**src/rtl/instruction_fetch_if.sv**
```systemverilog
// instruction_fetch_if: control, instruction-memory and decode-side signals of the fetch stage.
interface instruction_fetch_if;
    logic       start;
    logic       stall;
    logic       redirect;
    logic [7:0] redirect_pc;
    logic       halt_req;
    logic [7:0] q;
    logic [7:0] address;
    logic [7:0] instr;
    logic [7:0] instr_pc;
    logic       instr_valid;
    logic       halted;

    modport slave (
        input  start, stall, redirect, redirect_pc, halt_req, q,
        output address, instr, instr_pc, instr_valid, halted
    );

    modport master (
        output start, stall, redirect, redirect_pc, halt_req, q,
        input  address, instr, instr_pc, instr_valid, halted
    );
endinterface

```
**src/rtl/instruction_fetch.sv**
```systemverilog
// instruction_fetch: owns the PC, reads instruction memory and fills the instruction register.
// Define IFETCH_HALT_DETECT_EN to stop fetching when a HALT_OPCODE byte is fetched.
module instruction_fetch #(
    parameter logic [7:0] RESET_PC    = 8'h00,
    parameter logic [7:0] HALT_OPCODE = 8'h00
) (
    input logic                Clock,
    input logic                Resetn,
    instruction_fetch_if.slave bus
);
`ifdef IFETCH_HALT_DETECT_EN
    localparam bit HALT_DETECT = 1'b1;
`else
    localparam bit HALT_DETECT = 1'b0;
`endif
    typedef enum logic [1:0] {IDLE, RUN, HALT} state_t;
    state_t     state_q, state_d;
    logic [7:0] pc_q, pc_d, instr_q, instr_d, instr_pc_q, instr_pc_d;
    logic       instr_valid_q, instr_valid_d, halted_q, halted_d;
    logic       halt_hit;
    assign halt_hit = HALT_DETECT && bus.q == HALT_OPCODE;
    always_comb begin
        state_d       = state_q;
        pc_d          = pc_q;
        instr_d       = instr_q;
        instr_pc_d    = instr_pc_q;
        instr_valid_d = instr_valid_q;
        if (state_q == IDLE) begin
            state_d = bus.start ? RUN : IDLE;
        end else if (state_q == HALT) begin
            if (bus.start) begin
                state_d = RUN;
                pc_d    = RESET_PC;
            end
        end else if (bus.halt_req) begin
            state_d       = HALT;
            instr_valid_d = 1'b0;
        end else if (bus.redirect) begin
            pc_d          = bus.redirect_pc;
            instr_valid_d = 1'b0;
        end else if (!bus.stall) begin
            // a detected HALT byte is swallowed: PC stays on it, nothing issues
            if (halt_hit) begin
                state_d       = HALT;
                instr_valid_d = 1'b0;
            end else begin
                instr_d       = bus.q;
                instr_pc_d    = pc_q;
                instr_valid_d = 1'b1;
                pc_d          = pc_q + 8'd1;
            end
        end
        halted_d = state_d == HALT;
    end
    always_ff @(posedge Clock or negedge Resetn) begin
        if (!Resetn) begin
            state_q       <= IDLE;
            pc_q          <= RESET_PC;
            instr_q       <= 8'h00;
            instr_pc_q    <= 8'h00;
            instr_valid_q <= 1'b0;
            halted_q      <= 1'b0;
        end else begin
            state_q       <= state_d;
            pc_q          <= pc_d;
            instr_q       <= instr_d;
            instr_pc_q    <= instr_pc_d;
            instr_valid_q <= instr_valid_d;
            halted_q      <= halted_d;
        end
    end
    assign bus.address     = pc_q;
    assign bus.instr       = instr_q;
    assign bus.instr_pc    = instr_pc_q;
    assign bus.instr_valid = instr_valid_q;
    assign bus.halted      = halted_q;
endmodule
```
**src/flat_wrapper.sv**
```systemverilog
// flat-port wrapper written by rule: the top's interface ports become plain ports
module instruction_fetch_flat 
#(
    parameter logic [7:0] RESET_PC    = 8'h00,
    parameter logic [7:0] HALT_OPCODE = 8'h00
)
  (Clock, Resetn, bus_start, bus_stall, bus_redirect, bus_redirect_pc, bus_halt_req, bus_q, bus_address, bus_instr, bus_instr_pc, bus_instr_valid, bus_halted);
  instruction_fetch_if bus_i ();
  input logic Clock;
  input logic Resetn;
  input wire logic [$bits(bus_i.start)-1:0] bus_start;
  input wire logic [$bits(bus_i.stall)-1:0] bus_stall;
  input wire logic [$bits(bus_i.redirect)-1:0] bus_redirect;
  input wire logic [$bits(bus_i.redirect_pc)-1:0] bus_redirect_pc;
  input wire logic [$bits(bus_i.halt_req)-1:0] bus_halt_req;
  input wire logic [$bits(bus_i.q)-1:0] bus_q;
  output wire logic [$bits(bus_i.address)-1:0] bus_address;
  output wire logic [$bits(bus_i.instr)-1:0] bus_instr;
  output wire logic [$bits(bus_i.instr_pc)-1:0] bus_instr_pc;
  output wire logic [$bits(bus_i.instr_valid)-1:0] bus_instr_valid;
  output wire logic [$bits(bus_i.halted)-1:0] bus_halted;
  assign bus_i.start = bus_start;
  assign bus_i.stall = bus_stall;
  assign bus_i.redirect = bus_redirect;
  assign bus_i.redirect_pc = bus_redirect_pc;
  assign bus_i.halt_req = bus_halt_req;
  assign bus_i.q = bus_q;
  assign bus_address = bus_i.address;
  assign bus_instr = bus_i.instr;
  assign bus_instr_pc = bus_i.instr_pc;
  assign bus_instr_valid = bus_i.instr_valid;
  assign bus_halted = bus_i.halted;
  instruction_fetch #(.RESET_PC(RESET_PC), .HALT_OPCODE(HALT_OPCODE)) u_core (.Clock(Clock), .Resetn(Resetn), .bus(bus_i));
endmodule
```
**config.mk**
```make
export PLATFORM = asap7
export DESIGN_NAME = instruction_fetch_flat
export DESIGN_NICKNAME = d
export VERILOG_FILES = /design/src/rtl/instruction_fetch_if.sv /design/src/rtl/instruction_fetch.sv /design/src/flat_wrapper.sv
export SDC_FILE = /design/constraint.sdc
export NUM_CORES = 1
export LEC_CHECK = 0
export ABC_AREA = 0
export CORE_AREA = 1.5 1.5 10.1 10.3
export CORNER = TC
export DETAILED_ROUTE_END_ITERATION = 6
export DIE_AREA = 0 0 11.6 11.8
export DONT_BUFFER_PORTS = 1
export GPL_ROUTABILITY_DRIVEN = 0
export PLACE_DENSITY = 0.43
export SLEW_MARGIN = 20
export SYNTH_ARGS = -nofsm -noshare
export SYNTH_HDL_FRONTEND = slang
export SYNTH_SLANG_ARGS = --single-unit
```
**constraint.sdc**
```tcl
# times in ps, capacitances in fF
create_clock -name Clock -period 580 [get_ports Clock]
set_clock_uncertainty 5 [all_clocks]
set_input_delay 0 -clock Clock [delete_from_list [all_inputs] [get_ports Clock]]
set_output_delay 0 -clock Clock [all_outputs]
set_load 1 [all_outputs]
```
==> metrics.md <==
| Metric | Value |
|---|---|
| Status | complete, no violations |
| Crit path required time | ~610 ps |
| Synth Flop Type | DFFASRHQNx1 |
| Complex-gate fraction of the synthesized area | a little under a quarter |
| Distinct cell type count after synthesis | 27 |
| Flops & latches, synth | 28 |
| Critical path depth in cells | 6 |
| Worst Path Buf+Inv | 2 |
| Worst VDD drop | 1455 uV |
| RSZ-0062 raised after global routing | no |
| Pleak | about 20 nW |
| R2R cell count | 6 |
| CTS tree | done |
| All-Layer GR Usage | about 4.9% |
| Gr ovfl total | 0 |
| Port Buffers | 0 |
| Clk root buf | BUFx2 |
| Kind of cell adding the most delay to the critical path | compound AO/OA/AOI/OAI gates |
| Sequential-to-total area share from yosys stat | about 49% |
| Core Box Area | approximately 74 um2 |
| Final Critical Period | between 300 and 400 ps |
| CP max-delay cell | DFFASRHQNx1 |
| Starting DRT DRC Count | 33 |
| Period utilization | between 50% and 60% |
| Area share of fa/ha/maj cells after synthesis | 0% |
| Final setup viols | 0 |
| DIE AREA | between 100 and 150 um2 |
| Nets@finish | about 280 |
| Layout cell share with drive strength beyond 1 | 40.00% |
| Final HPWL DP | between 300 and 400 um |
| Final Hold Slack | about 0.47 ps |
| Worst-Margin Slew | between 100 and 150 ps |
| Max-Cap Viols | 0 |
| Critical Path Sink Type | flop |
| P per Cell Area | roughly 5700 mW/mm2 |
| Slowest stage delay, CP | between 90 and 100 ps |
| Setup TNS after final layout | 0 ps |
| Max clock buf depth | 2 |
| Mapped Area | 21.67 um2 |
| H-tree depth | 1 |
| Vias in the first global route | 1814 |
| Post-Syn Area per Cell | 0.1371 um2 |
| CTS Sinks | 28 |
| CTS buffer count | 3 |
| Simple-gate area share of the yosys netlist | about 17% |
| IO Count | 48 |
| Yosys warning count | 1 |
| First-pass GRT wire length | 860 um |
| Fin. Hold Viols | 0 |
| Syn-to-layout area delta | 38.76% |
| Critical path startpoint category | flop |
| Combinational family with the most area after synthesis | compound AO/OA/AOI/OAI gates |
| ANT cells | 0 |
| Worst Hold Depth | 6 |
| # rows | 32 |
| ANT nets after route | 0 |
| Gate Count Post-Synth | 158 |
| Post-CTS Resized | 0 |
| Vias per inst | about 5.7 |
| Critical-path maximum fanout | 16 |
| WS Path Type | reg -> reg |
| DIE WIDTH | ~12 um |
| Number of remaining DRC errors | 0 |
| Initial Util | between 20 and 30% |
| Final WL | between 500 and 600 um |
| DRT Pass-1 Iters | 2 |
| Clk slew on worst S/H paths | a little under 50 ps |
| Worst endpoint data arrival time | ~380 ps |
| Die height | around 12 um |
| Largest net degree at the start of global routing | 29 |
| Routed length per instance | about 1.7 um |
| XOR/XNOR Fraction of Synth Area | 0% |
| Relative slew margins | 60.73% |
| Asr flop ratio synth | 100.0% |
| Via Count | around 1800 |
| Max-slew violations | 0 |
| Critical Path, Cell by Cell | NOR2x1 > OAI21x1 > AO21x1 > BUFx2 > OAI21x1 > BUFx2 |
| Fill count | roughly 420 |
| Worst-Skew Late Latency | around 53 ps |
| Class of the worst hold path | in -> reg |
| Max Fclk | slightly below 3000 MHz |
[through the flow]
stage / area, um2 / instances / util [%] / setup slack [ps] / power, mW
3_3_place_gp: 23.91 / 241 / 32.23 / 272.1 / 0.1268
5_1_grt: 30.06 / 324 / 40.53 / 220.6 / 0.1798
4_1_cts: 29.99 / 323 / 40.43 / 238.9 / 0.1729
3_5_place_dp: 23.91 / 241 / 32.23 / 263.9 / 0.1274
2_1_floorplan: 22.85 / 185 / - / 329.4 / 0.1224
6_report: 30.06 / 324 / 40.53 / 234.3 / 0.1728
[layout by cell type (no fill, tap or decap), drive strengths merged]
cell type,Yosys,final
AO32,4,4
OR2,3,3
NAND2,14,14
OAI21,5,5
AOI22,3,3
OAI22,1,1
OA211,1,1
OA21,12,12
OR4,2,2
OR5,1,1
AOI21,1,1
AO21,16,16
AND5,1,1
INV,33,33
NOR2,3,3
TIEHI,1,28
AND3,8,8
OA22,1,1
BUF,8,83
DFFASRHQN,28,28
AND2,3,3
OR3,5,5
AO22,4,4
[cell usage after synthesis, types with 4 or more instances]
cell	n	area (um2)
AND3x1	8	0.6998
AO21x1	16	1.400
NAND2x1	14	1.225
DFFASRHQNx1	28	10.61
AO32x1	4	0.4666
INVx1	33	1.443
OAI21x1	5	0.5832
OR3x1	5	0.4374
AO22x1	4	0.5249
OA21x2	12	1.225
[report_power, final]
group	internal, mW	switching, mW	leakage [nW]
registers	0.0691	0.0107	4.79
clock network	0.0112	0.0176	0.443
logic	0.0324	0.0318	14.8
total	0.113	0.0601	20.0
[cells by family after synthesis]
kind of cell    count (synthesis)
compound gates                 48
buf+inv                        41
flops                          28
other cells                     1
simple gates                   40
[worst reg2reg max path, delay by kind of cell, from the launching register on]
kind,cells,stage delay [ps]
simple gates,1,73
compound gates,3,113
flops,1,99
buf+inv,2,42
[flip-flops by register name (all words and copies together), names as in the netlist]
signal                  cells
u_core.bus.instr_valid      1
u_core.bus.instr_pc         8
u_core.state_q              2
u_core.bus.instr            8
u_core.bus.address          8
u_core.bus.halted           1
[path summary, 6_finish.rpt]
path / from / endpoint / slack, ps
worst max register to register: u_core.state_q[0] / u_core.bus.address[4] / 234
worst min-delay path: bus_redirect / u_core.bus.address[5] / 0.5
max in group asynchronous: Resetn / u_core.bus.address[3] / 534
worst min register to register: u_core.bus.address[7] / u_core.bus.instr_pc[7] / 62
min in group asynchronous: Resetn / u_core.state_q[1] / 2
worst max-delay path: u_core.state_q[0] / u_core.bus.address[4] / 234
[metal layers]
| layer | global-route usage, % | routed length [um] |
|---|---|---|
| M5 | 1.819 | 35 |
| M4 | 1.852 | 47 |
| M7 | 0 | 0 |
| M6 | 0 | 0 |
| M2 | 9.995 | 204 |
| M3 | 10.14 | 266 |
[cell type report]
| cell class | count | area [um2] | area share, % |
|---|---|---|---|
| clock buffers | 4 | 0.3937 | 1.309 |
| repair buffers | 79 | 5.759 | 19.16 |
| inverters | 33 | 1.443 | 4.801 |
| tie cells | 28 | 1.225 | 4.074 |
| multi-input cells | 88 | 8.763 | 29.15 |
| flip-flops and latches | 28 | 10.61 | 35.31 |
| well taps | 64 | 1.866 | 6.208 |
[what timing repair did]
action                                  in CTS  in global routing
endpoints found under the setup margin       0                  0
endpoints found under the hold margin       48                  1
setup buffers                                0                  0
hold buffers                                78                  1
Power figures use the tool's default switching activity.
